$ cat src/rtl/tx_frame_sequencer_if.sv
// Request, payload byte stream and serial bit stream of the TX frame sequencer.
// The sequencer takes the slave side; the frame source and bit sink take the master side.
interface tx_frame_sequencer_if;
  logic        iStart;
  logic [3:0]  iRate;
  logic [11:0] iLength;
  logic [7:0]  iByte;
  logic        iByteValid;
  logic        oByteReady;
  logic        oData;
  logic        oValid;
  logic        iReady;
  logic [2:0]  oSeg;
  logic        oScrEN;
  logic [3:0]  oRate;
  logic        oRateLoad;
  logic        oBusy;
  logic        oDone;
  logic        oErr;

  modport master (
    output iStart, iRate, iLength, iByte, iByteValid, iReady,
    input  oByteReady, oData, oValid, oSeg, oScrEN, oRate, oRateLoad, oBusy, oDone, oErr
  );

  modport slave (
    input  iStart, iRate, iLength, iByte, iByteValid, iReady,
    output oByteReady, oData, oValid, oSeg, oScrEN, oRate, oRateLoad, oBusy, oDone, oErr
  );
endinterface

$ cat src/rtl/tx_frame_sequencer.sv
// 802.11a transmit frame sequencer: serialises preamble, SIGNAL, SERVICE, PSDU, TAIL and PAD
// and strobes segment/scramble/rate-load controls for the downstream coding chain.
module tx_frame_sequencer #(
  parameter logic [11:0] HEADER  = 12'hFFF,
  parameter int          PRE_LEN = 12
) (
  input  logic            iClk,
  input  logic            iRst,
  tx_frame_sequencer_if.slave bus
);

  typedef enum logic [3:0] {
    S_IDLE, S_PRE, S_SIG, S_RLOAD, S_SERV, S_DATA, S_TAIL, S_PAD, S_DONE
  } state_t;

  localparam logic [14:0] PRE_LAST = 15'(PRE_LEN - 1);

  state_t      state_q, state_d;
  logic [3:0]  rate_q;
  logic [11:0] len_q;
  logic [14:0] bit_cnt_q;
  logic [7:0]  sym_q;
  logic [11:0] accepted_q;
  logic [7:0]  hold_q, shift_q;
  logic        hold_full_q, shift_full_q;
  logic [2:0]  bit_in_byte_q;
  logic        err_q;

  logic        valid, xfer, scr, data_bit;
  logic [2:0]  seg;
  logic        req_ok, rate_ok, sym_wrap, byte_ready, byte_take, load_shift, start_ok;
  logic [7:0]  sym_last;
  logic [14:0] data_last;
  logic [3:0]  pre_idx;
  logic [23:0] sig_word;

  // Only the eight legal RATE codes are accepted; they are exactly the codes with R4=1.
  always_comb begin
    rate_ok = 1'b0;
    case (bus.iRate)
      4'b1101, 4'b1111, 4'b0101, 4'b0111,
      4'b1001, 4'b1011, 4'b0001, 4'b0011: rate_ok = 1'b1;
      default: rate_ok = 1'b0;
    endcase
  end

  always_comb begin
    sym_last = 8'd23;
    case (rate_q)
      4'b1101: sym_last = 8'd23;
      4'b1111: sym_last = 8'd35;
      4'b0101: sym_last = 8'd47;
      4'b0111: sym_last = 8'd71;
      4'b1001: sym_last = 8'd95;
      4'b1011: sym_last = 8'd143;
      4'b0001: sym_last = 8'd191;
      4'b0011: sym_last = 8'd215;
      default: sym_last = 8'd23;
    endcase
  end

  assign req_ok    = rate_ok && (bus.iLength != 12'd0);
  assign start_ok  = (state_q == S_IDLE) && bus.iStart && req_ok;
  assign sym_wrap  = (sym_q == sym_last);
  assign data_last = {len_q, 3'b000} - 15'd1;
  assign pre_idx   = 4'(PRE_LEN - 1) - bit_cnt_q[3:0];
  assign sig_word  = {6'b0, ^{len_q, rate_q}, len_q, 1'b0,
                      rate_q[0], rate_q[1], rate_q[2], rate_q[3]};

  // Output decode first, then next state, so the transfer strobe is settled before use.
  always_comb begin
    state_d  = state_q;
    valid    = 1'b0;
    seg      = 3'd0;
    scr      = 1'b0;
    data_bit = 1'b0;
    case (state_q)
      S_PRE:   begin valid = 1'b1; seg = 3'd1; data_bit = HEADER[pre_idx]; end
      S_SIG:   begin valid = 1'b1; seg = 3'd2; data_bit = sig_word[bit_cnt_q[4:0]]; end
      S_RLOAD: seg = 3'd3;
      S_SERV:  begin valid = 1'b1; seg = 3'd3; scr = 1'b1; end
      S_DATA:  begin valid = shift_full_q; seg = 3'd4; scr = 1'b1; data_bit = shift_q[0]; end
      S_TAIL:  begin valid = 1'b1; seg = 3'd5; end
      S_PAD:   begin valid = 1'b1; seg = 3'd6; scr = 1'b1; end
      default: ;
    endcase
    xfer = valid && bus.iReady;
    case (state_q)
      S_IDLE:  if (start_ok) state_d = S_PRE;
      S_PRE:   if (xfer && bit_cnt_q == PRE_LAST) state_d = S_SIG;
      S_SIG:   if (xfer && bit_cnt_q == 15'd23) state_d = S_RLOAD;
      S_RLOAD: state_d = S_SERV;
      S_SERV:  if (xfer && bit_cnt_q == 15'd15) state_d = S_DATA;
      S_DATA:  if (xfer && bit_cnt_q == data_last) state_d = S_TAIL;
      S_TAIL:  if (xfer && bit_cnt_q == 15'd5) state_d = sym_wrap ? S_DONE : S_PAD;
      S_PAD:   if (xfer && sym_wrap) state_d = S_DONE;
      S_DONE:  state_d = S_IDLE;
      default: state_d = S_IDLE;
    endcase
  end

  always_ff @(posedge iClk or posedge iRst) begin
    if (iRst) state_q <= S_IDLE;
    else      state_q <= state_d;
  end

  assign byte_ready = ((state_q == S_RLOAD) || (state_q == S_SERV) || (state_q == S_DATA))
                      && !hold_full_q && (accepted_q < len_q);
  assign byte_take  = byte_ready && bus.iByteValid;
  assign load_shift = hold_full_q &&
                      (!shift_full_q || (xfer && state_q == S_DATA && bit_in_byte_q == 3'd7));

  // Counters advance only on a transfer; the bit counter restarts at every segment change.
  always_ff @(posedge iClk or posedge iRst) begin
    if (iRst) begin
      rate_q        <= '0;
      len_q         <= '0;
      bit_cnt_q     <= '0;
      sym_q         <= '0;
      accepted_q    <= '0;
      hold_q        <= '0;
      shift_q       <= '0;
      hold_full_q   <= 1'b0;
      shift_full_q  <= 1'b0;
      bit_in_byte_q <= '0;
      err_q         <= 1'b0;
    end else begin
      err_q <= (state_q == S_IDLE) && bus.iStart && !req_ok;
      if (start_ok) begin
        rate_q        <= bus.iRate;
        len_q         <= bus.iLength;
        bit_cnt_q     <= '0;
        sym_q         <= '0;
        accepted_q    <= '0;
        hold_full_q   <= 1'b0;
        shift_full_q  <= 1'b0;
        bit_in_byte_q <= '0;
      end else begin
        if (state_d != state_q) bit_cnt_q <= '0;
        else if (xfer)          bit_cnt_q <= bit_cnt_q + 15'd1;

        if (state_q == S_RLOAD)
          sym_q <= '0;
        else if (xfer && (state_q == S_SERV || state_q == S_DATA ||
                          state_q == S_TAIL || state_q == S_PAD))
          sym_q <= sym_wrap ? 8'd0 : sym_q + 8'd1;

        if (byte_take) begin
          hold_q      <= bus.iByte;
          hold_full_q <= 1'b1;
          accepted_q  <= accepted_q + 12'd1;
        end

        if (load_shift) begin
          shift_q       <= hold_q;
          shift_full_q  <= 1'b1;
          hold_full_q   <= 1'b0;
          bit_in_byte_q <= '0;
        end else if (xfer && state_q == S_DATA) begin
          shift_q       <= shift_q >> 1;
          bit_in_byte_q <= bit_in_byte_q + 3'd1;
          if (bit_in_byte_q == 3'd7) shift_full_q <= 1'b0;
        end
      end
    end
  end

  assign bus.oByteReady = byte_ready;
  assign bus.oData      = data_bit;
  assign bus.oValid     = valid;
  assign bus.oSeg       = seg;
  assign bus.oScrEN     = scr;
  assign bus.oRate      = rate_q;
  assign bus.oRateLoad  = (state_q == S_RLOAD);
  assign bus.oBusy      = (state_q != S_IDLE);
  assign bus.oDone      = (state_q == S_DONE);
  assign bus.oErr       = err_q;

endmodule

$ cat src/flat_wrapper.sv
// flat-port wrapper written by rule: the top's interface ports become plain ports
module tx_frame_sequencer_flat 
#(
  parameter logic [11:0] HEADER  = 12'hFFF,
  parameter int          PRE_LEN = 12
)
  (iClk, iRst, bus_iStart, bus_iRate, bus_iLength, bus_iByte, bus_iByteValid, bus_iReady, bus_oByteReady, bus_oData, bus_oValid, bus_oSeg, bus_oScrEN, bus_oRate, bus_oRateLoad, bus_oBusy, bus_oDone, bus_oErr);
  tx_frame_sequencer_if bus_i ();
  input  logic iClk;
  input  logic iRst;
  input wire logic [$bits(bus_i.iStart)-1:0] bus_iStart;
  input wire logic [$bits(bus_i.iRate)-1:0] bus_iRate;
  input wire logic [$bits(bus_i.iLength)-1:0] bus_iLength;
  input wire logic [$bits(bus_i.iByte)-1:0] bus_iByte;
  input wire logic [$bits(bus_i.iByteValid)-1:0] bus_iByteValid;
  input wire logic [$bits(bus_i.iReady)-1:0] bus_iReady;
  output wire logic [$bits(bus_i.oByteReady)-1:0] bus_oByteReady;
  output wire logic [$bits(bus_i.oData)-1:0] bus_oData;
  output wire logic [$bits(bus_i.oValid)-1:0] bus_oValid;
  output wire logic [$bits(bus_i.oSeg)-1:0] bus_oSeg;
  output wire logic [$bits(bus_i.oScrEN)-1:0] bus_oScrEN;
  output wire logic [$bits(bus_i.oRate)-1:0] bus_oRate;
  output wire logic [$bits(bus_i.oRateLoad)-1:0] bus_oRateLoad;
  output wire logic [$bits(bus_i.oBusy)-1:0] bus_oBusy;
  output wire logic [$bits(bus_i.oDone)-1:0] bus_oDone;
  output wire logic [$bits(bus_i.oErr)-1:0] bus_oErr;
  assign bus_i.iStart = bus_iStart;
  assign bus_i.iRate = bus_iRate;
  assign bus_i.iLength = bus_iLength;
  assign bus_i.iByte = bus_iByte;
  assign bus_i.iByteValid = bus_iByteValid;
  assign bus_i.iReady = bus_iReady;
  assign bus_oByteReady = bus_i.oByteReady;
  assign bus_oData = bus_i.oData;
  assign bus_oValid = bus_i.oValid;
  assign bus_oSeg = bus_i.oSeg;
  assign bus_oScrEN = bus_i.oScrEN;
  assign bus_oRate = bus_i.oRate;
  assign bus_oRateLoad = bus_i.oRateLoad;
  assign bus_oBusy = bus_i.oBusy;
  assign bus_oDone = bus_i.oDone;
  assign bus_oErr = bus_i.oErr;
  tx_frame_sequencer #(.HEADER(HEADER), .PRE_LEN(PRE_LEN)) u_core (.iClk(iClk), .iRst(iRst), .bus(bus_i));
endmodule
$ cat config.mk
export PLATFORM = asap7
export DESIGN_NAME = tx_frame_sequencer_flat
export DESIGN_NICKNAME = d
export VERILOG_FILES = /design/src/rtl/tx_frame_sequencer_if.sv /design/src/rtl/tx_frame_sequencer.sv /design/src/flat_wrapper.sv
export SDC_FILE = /design/constraint.sdc
export NUM_CORES = 1
export LEC_CHECK = 0
export BUFFER_PORTS_ARGS = -buffer_cell BUFx2_ASAP7_75t_R
export CAP_MARGIN = 30
export CORE_MARGIN = 1.5
export CORE_UTILIZATION = 45
export CORNER = BC
export DETAILED_ROUTE_END_ITERATION = 10
export SYNTH_ARGS = -nofsm -noshare
export SYNTH_HDL_FRONTEND = slang
export SYNTH_SLANG_ARGS = --single-unit
$ cat constraint.sdc
# times in ps, capacitances in fF
create_clock -name iClk -period 370 [get_ports iClk]
set_input_delay 74 -clock iClk [delete_from_list [all_inputs] [get_ports iClk]]
set_output_delay 74 -clock iClk [all_outputs]
set_load 2 [all_outputs]
$ cat asap7_excerpts/config.mk
# From asap7/config.mk (excerpt)
# A value set with ?= is a default, which the design's own settings replace.
export DONT_USE_CELLS          = *x1p*_ASAP7* *xp*_ASAP7*
export DONT_USE_CELLS          += SDF* ICG*
export IO_PLACER_H             ?= M4
export IO_PLACER_V             ?= M5
export MIN_ROUTING_LAYER       ?= M2
export MIN_CLK_ROUTING_LAYER   ?= M4
export MAX_ROUTING_LAYER       ?= M7
$ cat asap7_excerpts/tech.lef
# From asap7/lef/asap7_tech_1x_201209.lef (excerpt)
LAYER M2
  TYPE ROUTING ;
  DIRECTION HORIZONTAL ;
  WIDTH 0.018 ;
  PITCH 0.045 0.036 ;
END M2
LAYER M3
  TYPE ROUTING ;
  DIRECTION VERTICAL ;
  PITCH 0.036 ;
  WIDTH 0.018 ;
END M3
LAYER M4
  TYPE ROUTING ;
  DIRECTION HORIZONTAL ;
  PITCH 0.048 ;
  WIDTH 0.024 ;
END M4
LAYER M5
  TYPE ROUTING ;
  DIRECTION VERTICAL ;
  PITCH 0.048 ;
  WIDTH 0.024 ;
END M5
LAYER M6
  TYPE ROUTING ;
  DIRECTION HORIZONTAL ;
  PITCH 0.064 ;
  WIDTH 0.032 ;
END M6
LAYER M7
  TYPE ROUTING ;
  DIRECTION VERTICAL ;
  PITCH 0.064 ;
  WIDTH 0.032 ;
  TYPE ROUTING ;
  DIRECTION VERTICAL ;
END M7
# From asap7/lef/asap7sc7p5t_28_R_1x_220121a.lef (excerpt)
SITE asap7sc7p5t
  CLASS CORE ;
  SIZE 0.054 BY 0.270 ;
END asap7sc7p5t
$ cat asap7_excerpts/setRC.tcl
# From asap7/setRC.tcl (excerpt)
# kohm/um and fF/um, for estimates until the routed wires are extracted.
set_layer_rc -layer M2 -resistance 4.62311E-02 -capacitance 1.84542E-01
set_layer_rc -layer M3 -resistance 3.63251E-02 -capacitance 1.53955E-01
set_layer_rc -layer M4 -resistance 2.03083E-02 -capacitance 1.89434E-01
set_layer_rc -layer M5 -resistance 1.93005E-02 -capacitance 1.71593E-01
set_layer_rc -layer M6 -resistance 1.18619E-02 -capacitance 1.76146E-01
set_layer_rc -layer M7 -resistance 1.25311E-02 -capacitance 1.47030E-01
set_wire_rc -signal -resistance 3.23151E-02 -capacitance 1.73323E-01
set_wire_rc -clock -resistance 5.13971E-02 -capacitance 1.44549E-01
$ cat asap7_excerpts/cells.lib
/* Parts of the Liberty data used for synthesis and timing (excerpt, values as in the source). It
   holds, for a selection of cell families, the type with the most instances after synthesis of the
   first run. It also covers part of the worst setup path after layout of the first run. Some of
   that path's arcs have their delay table, in full. Of an arc's conditions, only those that set its
   delay on the path are kept. Further tables are examples, with their first few index points only.
   Units and nominal conditions, the same in each file, are given once. Other cells, attributes and
   tables are omitted. */
/* asap7/lib/NLDM/asap7sc7p5t_AO_RVT_FF_nldm_211120.lib.gz */
library (asap7sc7p5t_AO_RVT_FF_nldm_211120) {
  delay_model : table_lookup;
  capacitive_load_unit (1,ff);
  leakage_power_unit : "1pW";
  time_unit : "1ps";
  voltage_unit : "1V";
  nom_temperature : 0;
  nom_voltage : 0.77;
  operating_conditions (PVT_0P77V_0C) {
    process : 1;
    temperature : 0;
    voltage : 0.77;
  }
  cell (AO21x1_ASAP7_75t_R) {
    area : 0.08748;
    leakage_power () {
      value : 82.0151;
    }
    pin (Y) {
      direction : output;
      function : "(A1 * A2) + (B)";
    }
    pin (A1) {
      direction : input;
      capacitance : 0.620008;
    }
    pin (A2) {
      direction : input;
      capacitance : 0.634173;
    }
    pin (B) {
      direction : input;
      capacitance : 0.634463;
    }
  }
}
/* asap7/lib/NLDM/asap7sc7p5t_INVBUF_RVT_FF_nldm_220122.lib.gz */
library (asap7sc7p5t_INVBUF_RVT_FF_nldm_211120) {
  lu_table_template (delay_template_7x7_x1) {
    variable_1 : input_net_transition;
    variable_2 : total_output_net_capacitance;
  }
  cell (BUFx2_ASAP7_75t_R) {
    area : 0.0729;
    pin (Y) {
      direction : output;
      function : "A";
      timing () {
        related_pin : "A";
        timing_sense : positive_unate;
        timing_type : combinational;
        cell_fall (delay_template_7x7_x1) {
          index_1 ("5, 10, 20, 40, 80, 160, 320");
          index_2 ("1.44, 2.88, 5.76, 11.52, 23.04, 46.08, 92.16");
          values ( \
            "13.3951, 15.6055, 19.421, 26.363, 39.8217, 66.6058, 120.096", \
            "15.033, 17.2451, 21.0313, 27.9712, 41.4448, 68.2199, 121.71", \
            "18.1586, 20.3794, 24.1683, 31.066, 44.5322, 71.325, 124.821", \
            "22.9131, 25.2633, 29.1814, 36.1697, 49.6531, 76.4239, 129.922", \
            "29.5341, 32.0679, 36.0939, 43.2757, 56.7233, 83.4518, 136.725", \
            "38.7051, 41.5085, 45.8997, 53.2235, 66.7106, 93.3994, 146.873", \
            "51.8613, 55.0698, 59.9474, 67.7138, 81.4166, 108.192, 161.789" \
          );
        }
      }
    }
    pin (A) {
      direction : input;
      capacitance : 0.577042;
    }
  }
  cell (INVx1_ASAP7_75t_R) {
    area : 0.04374;
    leakage_power () {
      value : 32.6162;
    }
    pin (Y) {
      direction : output;
      function : "!A";
    }
    pin (A) {
      direction : input;
      capacitance : 0.683716;
    }
  }
}
/* asap7/lib/NLDM/asap7sc7p5t_OA_RVT_FF_nldm_211120.lib.gz */
library (asap7sc7p5t_OA_RVT_FF_nldm_211120) {
  power_lut_template (power_template_7x7_x1) {
    variable_1 : input_transition_time;
    variable_2 : total_output_net_capacitance;
  }
  cell (OA21x2_ASAP7_75t_R) {
    area : 0.10206;
    leakage_power () {
      value : 118.393;
    }
    pin (Y) {
      direction : output;
      function : "(A1 * B) + (A2 * B)";
      internal_power () {
        related_pin : "B";
        when : "(!A1 * A2)";
        rise_power (power_template_7x7_x1) {
          index_1 ("5, 10");
          index_2 ("1.44, 2.88, 5.76");
          values ( \
            "0.2211, 0.231332, 0.242734", \
            "0.215092, 0.224645, 0.236653" \
          );
        }
      }
    }
    pin (A1) {
      direction : input;
      capacitance : 0.618357;
    }
    pin (A2) {
      direction : input;
      capacitance : 0.64849;
    }
    pin (B) {
      direction : input;
      capacitance : 0.636321;
    }
  }
}
/* asap7/lib/NLDM/asap7sc7p5t_SIMPLE_RVT_FF_nldm_211120.lib.gz */
library (asap7sc7p5t_SIMPLE_RVT_FF_nldm_250407) {
  lu_table_template (delay_template_7x7) {
    variable_1 : input_net_transition;
    variable_2 : total_output_net_capacitance;
  }
  cell (XNOR2x2_ASAP7_75t_R) {
    area : 0.16038;
    pin (Y) {
      direction : output;
      function : "(A * B) + (!A * !B)";
      timing () {
        related_pin : "B";
        timing_sense : negative_unate;
        timing_type : combinational;
        when : "!A";
        cell_fall (delay_template_7x7) {
          index_1 ("5, 10, 20, 40, 80, 160, 320");
          index_2 ("1.44, 2.88, 5.76, 11.52, 23.04, 46.08, 92.16");
          values ( \
            "24.56, 27.1547, 31.4057, 38.8004, 52.5193, 79.3931, 132.907", \
            "25.7601, 28.3497, 32.6001, 39.9901, 53.7281, 80.5736, 134.113", \
            "27.6704, 30.2613, 34.5213, 41.9206, 55.6373, 82.525, 136.033", \
            "30.3133, 32.8804, 37.1038, 44.4967, 58.2212, 85.0833, 138.608", \
            "34.0129, 36.5606, 40.8017, 48.1692, 61.8567, 88.7215, 142.259", \
            "38.8308, 41.4018, 45.6585, 53.0398, 66.7461, 93.5975, 147.034", \
            "44.7823, 47.3656, 51.6344, 59.0338, 72.7726, 99.6366, 153.142" \
          );
        }
      }
    }
    pin (A) {
      direction : input;
      capacitance : 1.08224;
    }
    pin (B) {
      direction : input;
      capacitance : 1.01434;
    }
  }
}
/* asap7/lib/NLDM/asap7sc7p5t_SEQ_RVT_FF_nldm_220123.lib */
library (asap7sc7p5t_SEQ_RVT_FF_nldm_220123) {
  lu_table_template (delay_template_7x7) {
    variable_1 : input_net_transition;
    variable_2 : total_output_net_capacitance;
  }
  power_lut_template (passive_power_template_7x1) {
    variable_1 : input_transition_time;
  }
  cell (DFFASRHQNx1_ASAP7_75t_R) {
    area : 0.37908;
    leakage_power () {
      value : 190.671;
    }
    pin (QN) {
      direction : output;
      function : "IQN";
      timing () {
        related_pin : "CLK";
        timing_sense : non_unate;
        timing_type : rising_edge;
        cell_fall (delay_template_7x7) {
          index_1 ("5, 10, 20, 40, 80, 160, 320");
          index_2 ("0.72, 1.44, 2.88, 5.76, 11.52, 23.04, 46.08");
          values ( \
            "36.5224, 40.4407, 46.7566, 56.3899, 71.9257, 99.6584, 153.253", \
            "38.0546, 41.9779, 48.2945, 57.9249, 73.4601, 101.169, 154.744", \
            "40.8568, 44.7739, 51.0991, 60.73, 76.2625, 103.966, 157.508", \
            "45.0069, 48.9207, 55.2367, 64.8754, 80.4174, 108.155, 161.747", \
            "50.5199, 54.4289, 60.7485, 70.3828, 85.9414, 113.695, 167.257", \
            "57.7569, 61.6462, 67.9493, 77.5765, 93.1119, 120.851, 174.49", \
            "66.8251, 70.6945, 76.9778, 86.5942, 102.135, 129.85, 183.41" \
          );
        }
      }
    }
    pin (CLK) {
      direction : input;
      capacitance : 0.503152;
      internal_power () {
        when : "(!D * !RESETN * !SETN * !QN)";
        rise_power (passive_power_template_7x1) {
          index_1 ("5, 10");
          values ( \
            "0.3345, 0.32966" \
          );
        }
      }
    }
    pin (D) {
      direction : input;
      capacitance : 0.623429;
    }
    pin (RESETN) {
      direction : input;
      capacitance : 0.802909;
    }
    pin (SETN) {
      direction : input;
      capacitance : 1.16446;
    }
    ff (IQN,IQNN) {
      clear : "!SETN";
      clocked_on : "CLK";
      next_state : "!D";
      preset : "!RESETN";
    }
  }
}
# [After elaboration in Yosys (flattened, before gate mapping)]
# Memories as Yosys holds them, arrays and structs flattened.
# Index checks and enable logic that the tools add are counted.
[op_classes] bitwise_logic=1 n_lt_le_gt_ge=3 n_eq_ne=16 n_reduce_logical=44 add_sub_neg=6 n_mux=37
[ops] cell="2-to-1 mux 8 bit" n=6
[ops] cell="2-to-1 mux 15 bit" n=3
[ops] cell="2-to-1 mux 4 bit" n=8
[ops] cell="one-hot mux 4 bit (8 select lines)" n=1
[ops] cell="== test 15 x 4 -> 1 bit, second input constant" n=2
[ops] cell="2-to-1 mux 12 bit" n=2
[ops] cell="logical AND 1 bit" n=18
[ops] cell="one-hot mux 3 bit (6 select lines)" n=1
[ops] cell="== test 4 x 3 -> 1 bit, second input constant" n=4
[ops] cell="parity 16 bit" n=1
[ops] cell="adder 15 x 1 -> 15 bit, second input constant" n=1
[ops] cell="== test 15 bit" n=1
[ops] cell="== test 15 x 3 -> 1 bit, second input constant" n=1
[ops] cell="== test 15 x 5 -> 1 bit, second input constant" n=1
[ops] cell="nonzero test 3 bit" n=5
[ops] cell="subtractor 15 x 1 -> 15 bit, second input constant" n=1
[ops] cell="adder 12 x 1 -> 12 bit, second input constant" n=1
[ops] cell="less-than comparator 12 bit" n=1
[ops] cell="nonzero test 12 bit" n=1
[ops] cell="2-to-1 mux 1 bit" n=10
[ops] cell="2-to-1 mux 3 bit" n=3
[ops] cell="adder 8 x 1 -> 8 bit, second input constant" n=1
[ops] cell="== test 4 x 2 -> 1 bit, second input constant" n=2
[ops] cell="== test 8 bit" n=1
[ops] cell="21 further kinds" n=31
[totals] ff_bits=77 word_cells=122 out_inout_bits=15 input_bits=29 rom_bits=128 memories=3
[mem_list] name="(name not given)" depth=16 width=6 rd=1 rd_ports_with_merged_regs=0 write_ports=0 line="tx_frame_sequencer.sv:49" source="case (rate_q)"
[mem_list] name="(name not given)" depth=16 width=1 rd=1 rd_ports_with_merged_regs=0 write_ports=0 line="tx_frame_sequencer.sv:78" source="S_PRE: begin valid = 1'b1; seg = 3'd1; data_bit = HEADER[pre_idx]; end"
[mem_list] name="(name not given)" depth=16 width=1 rd=1 rd_ports_with_merged_regs=0 write_ports=0 line="tx_frame_sequencer.sv:40" source="case (bus.iRate)"

# [Depth between registers and ports, before layout]
# Gate-level depths: netlist of the first run.
[logic_depth] word_depth=10 mapped_depth=11 ltp_nobuf=8

# [Worst setup path before layout of the first run]
# OpenSTA, ideal clock, no wires.
[synth_path] path_type="reg2reg" from="reg u_core.len_q[1]" to="reg u_core.bit_cnt_q[10]" synth_period_minus_slack_ps=290.8 slack_ps=79.2 setup_time_ps=4.8 required_time_ps=365.2 path_buffers=3 arrival_ps=286.0 path_stages_with_launch=12 path_cell_list="DFFASRHQNx1 BUFx3 AND4x1 BUFx3 AND3x1 XNOR2x2 OR5x1 OR5x1 AO211x2 OA211x2 BUFx6f AND2x4"
[synth_between] elab_chain_len=8 word_cells_on_any_way=9 classes_between="add/sub (1); eq/ne (2); mux (4); reduce/logical (2)"
[synth_rtl] element="from (decl)" line="tx_frame_sequencer.sv:20" source="logic [11:0] len_q;"
[synth_rtl] element="from (signal assigned)" line="tx_frame_sequencer.sv:131" source="len_q <= bus.iLength;"
[synth_rtl] element="subtractor 15 x 1 -> 15 bit (*)" line="tx_frame_sequencer.sv:65" source="assign data_last = {len_q, 3'b000} - 15'd1;"
[synth_rtl] element="== test 15 bit (*)" line="tx_frame_sequencer.sv:94" source="S_DATA: if (xfer && bit_cnt_q == data_last) state_d = S_TAIL;"
[synth_rtl] element="logical AND 1 bit (*)" line="tx_frame_sequencer.sv:94"
[synth_rtl] element="2-to-1 mux 4 bit (*)" line="tx_frame_sequencer.sv:94"
[synth_rtl] element="one-hot mux 4 bit (8 select lines) (*)" line="tx_frame_sequencer.sv:88" source="case (state_q)"
[synth_rtl] element="!= test 4 bit (*)" line="tx_frame_sequencer.sv:139" source="if (state_d != state_q) bit_cnt_q <= '0;"
[synth_rtl] element="2-to-1 mux 15 bit" line="tx_frame_sequencer.sv:139"
[synth_rtl] element="2-to-1 mux 15 bit" line="tx_frame_sequencer.sv:129" source="if (start_ok) begin"
[synth_rtl] element="to (signal assigned)" line="tx_frame_sequencer.sv:140" source="else if (xfer) bit_cnt_q <= bit_cnt_q + 15'd1;"
[synth_rtl] element="to (decl)" line="tx_frame_sequencer.sv:21" source="logic [14:0] bit_cnt_q;"
# Every way passes the cells marked *; elsewhere a longest branch is shown, timed or not.
# A chain may end at the register's enable or synchronous reset.

# [Final worst setup path of the first run]
[layout_path] from="reg u_core.len_q[0]" to="out bus_oData"
[layout_between] elab_chain_len=4
[layout_rtl] element="parity 16 bit" line="tx_frame_sequencer.sv:67" source="assign sig_word = {6'b0, ^{len_q, rate_q}, len_q, 1'b0,"
[layout_rtl] element="binary-select mux 1 bit (select 5 bit) (*)" line="tx_frame_sequencer.sv:79" source="S_SIG: begin valid = 1'b1; seg = 3'd2; data_bit = sig_word[bit_cnt_q[4:0]]; end"
[layout_rtl] element="2-to-1 mux 1 bit (implied by the code) (*)" line="tx_frame_sequencer.sv:79"
[layout_rtl] element="one-hot mux 1 bit (3 select lines) (*)" line="tx_frame_sequencer.sv:77" source="case (state_q)"
[layout_rtl] element="to (decl)" line="flat_wrapper.sv:18" source="output wire logic [$bits(bus_i.oData)-1:0] bus_oData;"
# Every way passes the cells marked *; elsewhere a longest branch is shown, timed or not. The select of a mux whose other input is x is not followed.

# [The excerpt's cells in the synthesized netlist of the first run]
[synth_cells_by_type] cell_type="DFFASRHQNx1" n=77 total_area_um2=29.189
[synth_cells_by_type] cell_type="INVx1" n=51 total_area_um2=2.231
[synth_cells_by_type] cell_type="OA21x2" n=40 total_area_um2=4.082
[synth_cells_by_type] cell_type="AO21x1" n=39 total_area_um2=3.412
[synth_cells_by_type] cell_type="XNOR2x2" n=31 total_area_um2=4.972
[synth_cells_by_type] cell_type="BUFx2" n=31 total_area_um2=2.260
[synth_cells_by_type] cell_type="other types (34)" n=308 total_area_um2=33.417
[synth_cells_by_type] cell_type="all cells" n=577 total_area_um2=79.563

# [Slew, load and delay along the final worst setup path of the first run]
# Extracted parasitics: loads include the wires, and delays are computed at the effective capacitance, not at the whole load.
[layout_path_start] path_type="reg2out" launch_clk_at_ps=49.0
[layout_arcs] cell_type="DFFASRHQNx1" pins="CLK -> QN" edges="rise -> fall" input_wire_delay_ps=0.0 input_slew_ps=20.4 fanout=5 load_fF=5.54 arc_delay_ps=59.8
[layout_arcs] cell_type="XOR2x2" pins="A -> Y" edges="fall -> rise" input_wire_delay_ps=0.5 input_slew_ps=41.0 fanout=1 load_fF=1.12 arc_delay_ps=30.9
[layout_arcs] cell_type="XNOR2x2" pins="A -> Y" edges="rise -> fall" input_wire_delay_ps=0.1 input_slew_ps=8.4 fanout=1 load_fF=1.29 arc_delay_ps=25.1
[layout_arcs] cell_type="XNOR2x2" pins="A -> Y" edges="fall -> rise" input_wire_delay_ps=0.1 input_slew_ps=8.1 fanout=1 load_fF=1.07 arc_delay_ps=20.9
[layout_arcs] cell_type="XNOR2x2" pins="B -> Y" edges="rise -> fall" input_wire_delay_ps=0.0 input_slew_ps=7.7 fanout=1 load_fF=0.60 arc_delay_ps=23.7
[layout_arcs] cell_type="OA211x2" pins="A2 -> Y" edges="fall -> fall" input_wire_delay_ps=0.0 input_slew_ps=6.4 fanout=1 load_fF=0.74 arc_delay_ps=21.3
[layout_arcs] cell_type="AO21x1" pins="B -> Y" edges="fall -> fall" input_wire_delay_ps=0.1 input_slew_ps=9.3 fanout=1 load_fF=0.88 arc_delay_ps=16.4
[layout_arcs] cell_type="AO221x1" pins="B1 -> Y" edges="fall -> fall" input_wire_delay_ps=0.1 input_slew_ps=9.0 fanout=1 load_fF=0.96 arc_delay_ps=20.7
[layout_arcs] cell_type="BUFx2" pins="A -> Y" edges="fall -> fall" input_wire_delay_ps=0.1 input_slew_ps=9.9 fanout=1 load_fF=2.14 arc_delay_ps=16.0
[layout_capture] arrival_ps=285.0 required_time_ps=296.0 slack_ps=11.0

==> metrics.cfg, run 1 <==
[worst_setup_path]
end_kind = output port
startpoint = u_core.len_q[0]
crit_type = reg2out
reg2reg_from = u_core.bus.oRate[2]
worstRegToRegCells = 9
crit_arrival_ps = 285
path_max_fanout = 5
critPathLaunchType = flip-flop
critPathRequiredTime_ps = 296

[synthesis]
ys_seq_area_share_pct = 36.69
synth_area_leaders = DFFASRHQNx1, XNOR2x2, OA21x2
yosysTopAreaCellShare_pct = 36.69
ys_ff_latch = 77
yosysWarnings = 1
synthArstFlopShare_pct = 100.0
synthCells = 577
netlist_area_sq_um = 79.56
ys_types = 40
synth_area_leader_cell = DFFASRHQNx1
synth_ff_type = DFFASRHQNx1
avgSynthCellArea_sq_um = 0.1379

[sta]
post-route-period-util_pct = 97.04
fmax_mhz = 2785
post-route-worst-setup-slack_ps = 10.96
setup_tns_ps = 0
hold_viol = 0
setup_viol = 0
max_slew_margin_pct = 59.98
skew_ps = 3.881
period_needed_ps = 359.0
drv_slew = 0
worstMarginPinSlew_ps = 128.1
rsz0062_at_grt = no

[min_path]
worstHoldStart = bus_iByte[6]
hp-class = in2reg
whs_path_depth = 2

[grt]
grt_start_max_net_pins = 42
grt_pass1_vias = 5125
grt_pass1_wl_um = 2539
track_usage_pct = 7.346
grt.overflow.total = 0

[power]
pwr-share-seq_pct = 27.4
p_leak_nw = 48.06
power_switching_share_pct = 39.36
power.density_mw_per_mm2 = 21060
pwr-share-clk_pct = 10.9
ir_drop_v = 0.005133
power_w = 0.001906
comb_power_share_pct = 61.7
p_int_w = 0.001156
net-switching-power_w = 0.0007501

[layout]
final_cells = 803
fill_cells = 972
final_cell_mix = DFFASRHQNx1, TIEHIx1, INVx1
area_growth_pct = 13.76
drive_above_1_share_pct = 36.49
nets = 731
n_antenna_cell = 0

[die]
die_x_um = 16.30
core-area_sq_um = 172.2
boundaryPins = 44
start_util_pct = 46.21
die_h_um = 16.30
die_area_sq_um = 265.6
row_count = 48

[place]
place_ws_ps = 45.02
dpl.cell_count = 770
place_hpwl_um = 1210
place.port_buffers = 43
gp_congestion = 0.5495

[route]
totalWireLength_um = 1603
via_count = 5633
ant_nets = 0
first_pass_iters = 4
wl_per_cell_um = 1.996
drt-vias-per-instance = 7.015
first_iter_violations = 150
drcViolationCount = 0

[cts]
clockBufferDepth = 2
cts_tree = done
clock-sinks = 77
root_buffer = BUFx4
clk_latency_ps = 49
cts-hold-fix-buffers = 0
numCtsBuffers = 9
clkSlewWorstSetupHoldPaths_ps = 21
cts_max_level = 3

[job]
cap_violations = 0

[status]
run_status = completed

-- power groups by stage --
| stage | clock network (W) | logic [W] | registers (W) |
|---|---|---|---|
| 3_5_place_dp | 0 | 0.00110 | 0.000564 |
| 2_1_floorplan | 0 | 0.00106 | 0.000498 |
| 5_1_grt | 0.000221 | 0.00123 | 0.000530 |
| 3_3_place_gp | 0 | 0.00109 | 0.000561 |
| 6_report | 0.000209 | 0.00118 | 0.000522 |
| 4_1_cts | 0.000212 | 0.00112 | 0.000545 |
-- path summary, 6_finish.rpt --
| path | slack [ps] | to |
|---|---|---|
| worst max register to register | 43 | u_core.bit_cnt_q[1] |
| max in group asynchronous | 236 | u_core.accepted_q[11] |
| worst min-delay path | 36 | u_core.hold_q[6] |
| worst max-delay path | 11 | bus_oData |
| worst min register to register | 47 | u_core.shift_q[7] |
| min in group asynchronous | 45 | u_core.sym_q[6] |
-- cell families (layout without fill, tap and decap cells) --
| group | Yosys count | after routing | share of synthesized area, % |
|---|---|---|---|
| and+or+nand+nor | 203 | 203 | 24.32 |
| buffers and inverters | 96 | 150 | 7.330 |
| adders and majority gates | 5 | 5 | 0.8246 |
| DFF | 77 | 77 | 36.69 |
| AOI/OAI and AO/OA | 148 | 148 | 21.29 |
| other | 1 | 77 | 0.05498 |
| xor gates and xnor gates | 47 | 47 | 9.492 |
-- per-stage QoR --
stage	area [sq um]	util [%]	hold WS, ps
finish	90.51	52.57	35.89
floorplan	82.89	-	44.51
CTS	89.20	51.81	34.67
detailed placement	87.19	50.64	47.17
global route	90.51	52.57	32.69
global placement	87.19	50.64	46.32
-- flip-flops by register name, indices dropped and copies added (netlist names), 3 cells and up --
register	count
u_core.accepted_q	12
u_core.bit_cnt_q	15
u_core.bit_in_byte_q	3
u_core.bus.oRate	4
u_core.hold_q	8
u_core.len_q	12
u_core.shift_q	8
u_core.state_q	4
u_core.sym_q	8
-- final cells by class --
type                            count  area [sq um]  share of cell area (%)
Multi-Input combinational cell    403         44.50                   49.16
Timing Repair Buffer               79         6.342                   7.007
Tie cell                           77         3.368                   3.721
Clock inverter                      6        0.7436                  0.8215
Clock buffer                       10         1.094                   1.208
Tap cell                           96         2.799                   3.093
Inverter                           55         2.479                   2.738
Sequential cell                    77         29.19                   32.25
-- worst max-delay path, cell delays in order (launching register included) --
cell and delay (ps):
DFFASRHQNx1 60, XOR2x2 31, XNOR2x2 25, XNOR2x2 21, XNOR2x2 24, OA211x2 21
AO21x1 16, AO221x1 21, BUFx2 16
-- cell usage after synthesis, types with 15 or more instances --
master	number
INVx1	51
OA211x2	16
OR4x1	22
XNOR2x2	31
DFFASRHQNx1	77
BUFx2	31
AND4x1	16
OA21x2	40
AND3x1	32
XOR2x2	15
OAI21x1	17
AND2x2	24
AO21x1	39
OR3x1	23
NAND2x1	39
-- what timing repair did --
item                       in CTS  in global routing
gates resized for setup         0                  0
setup buffers                   2                 15
pin swaps                       0                  0
setup endpoints to repair       1                  1
-- routing by layer --
metal	routed length [um]	GRT usage (%)	share of wire [%]	vias to the layer above
M7	0	0	0	-
M6	0	0	0	0
M5	41	1.786	2.6	0
M4	115	2.126	7.2	40
M3	806	14.81	50	225
M2	639	17.01	40	3185
M1	-	-	-	2183
Power figures use the tool's default switching activity.
==> run 2: changes to the inputs <==
- BUFFER_PORTS_ARGS: -buffer_cell BUFx2_ASAP7_75t_R -> unset
- DONT_BUFFER_PORTS: unset -> 1
==> run 2 against run 1 <==
  * Die area unchanged
  * Combinational power decreased by 10%
  * Design area decreased by 5.7%
  * First-iteration DRC count increased by 21%
  * Highest routed layer unchanged
==> metrics.cfg, run 2 (synthesis results as in run 1) <==
[cts]
cts.repair.resized = 0
cts-hold-fix-buffers = 0
cts_tree = done
clkSlewWorstSetupHoldPaths_ps = 22
root_buffer = BUFx4
clockBufferDepth = 2
clk_latency_ps = 49
cts_max_level = 3
clock-sinks = 77
numCtsBuffers = 9
postCtsSetupRepairBufs = 1

[power]
comb_power_share_pct = 58.7
pwr-share-seq_pct = 30.7
p_leak_nw = 44.35
ir_drop_v = 0.005961
p_int_w = 0.001077
net-switching-power_w = 0.0007265
power_switching_share_pct = 40.27
pwr-share-clk_pct = 10.6
power.density_mw_per_mm2 = 21140

[layout]
nets = 669
area_growth_pct = 7.275
fill_cells = 910
top_register = u_core.bit_cnt_q
top_regs = u_core.bit_cnt_q: 15 flops, u_core.accepted_q: 12 flops, u_core.len_q: 12 flops
n_antenna_cell = 0
largest_reg_flops = 15
drive_above_1_share_pct = 30.28
finalCoreUtilization_pct = 49.58
final_cell_mix = DFFASRHQNx1, TIEHIx1, INVx1

[worst_setup_path]
reg2reg_from = u_core.state_q[1]
crit_arrival_ps = 286
r2r-end = u_core.bit_cnt_q[1]
critPathLaunchType = flip-flop
path_max_fanout = 11
r2r_setup_slack_ps = 27
critPathRequiredTime_ps = 296
worstRegToRegCells = 8
crit_type = reg2out
end_kind = output port

[place]
place.port_buffers = 0
gp_congestion = 0.5655
place_hpwl_um = 1177

[sta]
post-route-period-util_pct = 97.33
hold_viol = 0
setup_viol = 0
max_slew_margin_pct = 61.86
skew_ps = 3.950
setup_tns_ps = 0
worstMarginPinSlew_ps = 122.1
period_needed_ps = 360.1
rsz0062_at_grt = no
fmax_mhz = 2777
drv_slew = 0

[die]
die_x_um = 16.30
row_count = 48
start_util_pct = 46.21
die_h_um = 16.30
die_area_sq_um = 265.6
core-area_sq_um = 172.2
boundaryPins = 44

[route]
ant_nets = 0
drcViolationCount = 0
wl_per_cell_um = 2.072
via_count = 5464
drt-vias-per-instance = 7.384
totalWireLength_um = 1533
first_iter_violations = 182
first_pass_iters = 5

[grt]
grt_pass1_wl_um = 2421
grt_pass1_vias = 4890
track_usage_pct = 7.038
grt.overflow.total = 0
grt_start_max_net_pins = 45

[min_path]
min_delay_worst_endpoint = u_core.hold_q[4]
whs_path_depth = 1
hp-class = in2reg
worstHoldStart = bus_iByte[4]

[job]
cap_violations = 0

[status]
run_status = completed

-- run 2: cell types whose count changed in the layout (fill, tap and decap cells not counted) --
cell	delta
BUFx2	-43
BUFx3	-19
BUFx8	-1
CKINVDCx5p33	-1
INVx3	-1
INVx5	+2
-- run 2: area by class of cell --
cell class	instances	area (sq um)	area share, %
Clock buffer	9	0.9185	1.076
Clock inverter	6	0.5540	0.6491
Inverter	55	2.479	2.904
Multi-Input combinational cell	403	44.50	52.14
Sequential cell	77	29.19	34.20
Tap cell	96	2.799	3.280
Tie cell	77	3.368	3.946
Timing Repair Buffer	17	1.545	1.811
-- run 2: layer usage --
metal  track usage (%)  vias to the layer above  wire [um]
M7                   0                        -          0
M6                   0                        0          0
M5               2.382                        0         57
M4               2.022                       44        108
M3               14.08                      251        752
M2               15.84                     3113        615
M1                   -                     2056          -
-- run 2: power by group through the flow --
| stage | sequential, W | combinational [W] | clock [W] |
|---|---|---|---|
| floorplan | 0.000498 | 0.00106 | 0 |
| global placement | 0.000572 | 0.00103 | 0 |
| detailed placement | 0.000574 | 0.00104 | 0 |
| CTS | 0.000559 | 0.00105 | 0.000196 |
| global route | 0.000563 | 0.00111 | 0.000205 |
| finish | 0.000553 | 0.00106 | 0.000192 |
-- run 2: worst max path at each step --
stage,endpoint,from,slack (ps)
CTS,bus_oData,u_core.len_q[0],2
global route,bus_oData,u_core.len_q[4],0.04
global placement,u_core.bit_cnt_q[1],u_core.state_q[1],37
detailed placement,u_core.bit_cnt_q[1],u_core.state_q[1],33
finish,bus_oData,u_core.bus.oRate[3],10
floorplan,u_core.bit_cnt_q[10],u_core.len_q[1],79
-- run 2: worst max-delay path, cell delays in order, from the launching register on --
cell         delay [ps]
DFFASRHQNx1          70
XNOR2x2              33
XNOR2x2              26
XNOR2x2              20
XNOR2x2              24
OA211x2              21
AO21x1               16
AO221x1              26
-- run 2: per-stage QoR --
step                worst slack [ps]  hold WS [ps]  std cells  area [sq um]  total power, W
global placement               37.32         46.43        722         83.62        0.001604
finish                         9.869         23.98        740         85.35        0.001804
global route                 0.03764         20.46        740         85.35        0.001873
CTS                            1.529         23.31        738         85.18        0.001807
detailed placement             32.56         46.53        722         83.62        0.001614
floorplan                      79.18         44.51        653         82.89        0.001562
==> run 3: changes to the inputs <==
- CORE_UTILIZATION: 45 -> 50
- PLACE_DENSITY: unset -> 0.68
==> run 3 against run 2 <==
  * Sequential share of layout area shrank 0.24 points
  * Critical path depth is the same
  * Clock skew shrank 0.39 ps
  * Final cell count is the same
  * Critical path type unchanged
==> metrics.cfg, run 3 (synthesis results as in run 1) <==
[sta]
post-route-period-util_pct = 96.48
hold_viol = 0
skew_ps = 3.564
fmax_mhz = 2801
period_needed_ps = 357.0
hold_ws_ps = 25.55
setup_viol = 0
setup_tns_ps = 0
worstMarginPinSlew_ps = 121.9
drv_slew = 0
max_slew_margin_pct = 61.92
rsz0062_at_grt = no

[worst_setup_path]
cp_common_cell = XNOR2x2
cp_cell_sequence = XOR2x2 > XNOR2x2 > XNOR2x2 > XNOR2x2 > OA211x2 > AO21x1 > AO221x1
end_kind = output port
cp_slowest_cell = DFFASRHQNx1
critPathRequiredTime_ps = 296
path_max_fanout = 8
crit_type = reg2out
slowest_delay_ps = 67
crit_arrival_ps = 283
critPathLaunchType = flip-flop

[place]
place.port_buffers = 0
gp_congestion = 0.5592
placed_cell_area_sq_um = 83.53
place_hpwl_um = 1150

[job]
cap_violations = 0

[layout]
largest_reg_flops = 15
top_regs = u_core.bit_cnt_q: 15 flops, u_core.accepted_q: 12 flops, u_core.len_q: 12 flops
n_antenna_cell = 0
nets = 673
regArea_sq_um = 29.19
area_growth_pct = 8.045
final_cell_mix = DFFASRHQNx1, TIEHIx1, INVx1
finalCoreUtilization_pct = 55.01
final_area_sq_um = 85.96
multiInputGateArea_sq_um = 44.50
drive_above_1_share_pct = 30.71
top_register = u_core.bit_cnt_q
fill_cells = 826

[die]
die_area_sq_um = 243.8
start_util_pct = 50.91
die_h_um = 15.61
core-area_sq_um = 156.3
boundaryPins = 44
die_x_um = 15.61
row_count = 46

[route]
drcViolationCount = 0
m3RoutedLength_um = 746
totalWireLength_um = 1495
via_count = 5462
wl_m4_um = 132
drt-vias-per-instance = 7.381
ant_nets = 0
wl_m2_um = 567
first_pass_iters = 4
wl_per_cell_um = 2.020
first_iter_violations = 210

[cts]
clk_latency_ps = 48
cts_max_level = 3
clockBufferDepth = 2
cts_tree = done
clkSlewWorstSetupHoldPaths_ps = 20
numCtsBuffers = 9
clock-sinks = 77
root_buffer = BUFx4

[min_path]
hp-class = in2reg

[status]
run_status = completed

[power]
power_w = 0.001857
p_leak_nw = 45.03
ir_drop_v = 0.004982
power.density_mw_per_mm2 = 21600

[grt]
grt.overflow.total = 0
grt_start_max_net_pins = 45
track_usage_pct = 7.484
grt_pass1_wl_um = 2399
grt_pass1_vias = 4958

run 3: area by class of cell:
cell class / count / share of cell area, %
multi-input combinational: 403 / 51.76
sequential: 77 / 33.96
tie: 77 / 3.918
tap: 92 / 3.121
inverter: 55 / 2.883
timing repair buffer: 21 / 2.137
clock buffer: 12 / 1.883
clock inverter: 3 / 0.3392
run 3: final timing paths:
path / cells past startpoint / from / end / slack, ps
worst max-delay path: 7 / u_core.bus.oRate[1] / bus_oData / 13
worst min-delay path: 1 / bus_iByte[3] / u_core.hold_q[3] / 26
worst max register to register: 9 / u_core.bus.oRate[3] / u_core.bit_cnt_q[1] / 36
worst min register to register: 2 / u_core.shift_q[7] / u_core.shift_q[7] / 47
max in group asynchronous: 2 / iRst / u_core.accepted_q[10] / 243
min in group asynchronous: 1 / iRst / u_core.sym_q[4] / 30
run 3: where the power goes:
group          total (W)  leakage (nW)  switching (W)  internal [W]
logic            0.00108          34.9       0.000467      0.000609
registers       0.000545          8.54       0.000137      0.000408
clock network   0.000235          1.60       0.000117      0.000119
total            0.00186          45.0       0.000721       0.00114
run 3: repair_timing:
item	4_1_cts	5_1_grt
cloned	0	0
setup buffers	1	5
setup endpoints to repair	1	1
hold buffers	0	0
gates resized for setup	0	0
run 3: per-layer routing:
layer / global-route usage (%) / part of all wire (%) / vias up
M7: 0 / 0 / -
M6: 0 / 0 / 0
M5: 2.291 / 3.2 / 0
M4: 2.165 / 8.8 / 41
M3: 14.91 / 50 / 301
M2: 17.14 / 38 / 3056
M1: - / - / 2064
run 3: stage by stage:
step           std cells  setup WS [ps]
6_report             740          13.04
5_1_grt              740          3.680
4_1_cts              735          3.320
3_5_place_dp         719          33.89
3_3_place_gp         719          38.69
2_1_floorplan        653          79.18
run 3: critical path, delay by kind of cell (launching register included):
| kind | cells | cell delay, ps |
|---|---|---|
| flip-flops | 1 | 67 |
| AO/OA/AOI/OAI | 3 | 64 |
| XOR/XNOR | 4 | 103 |
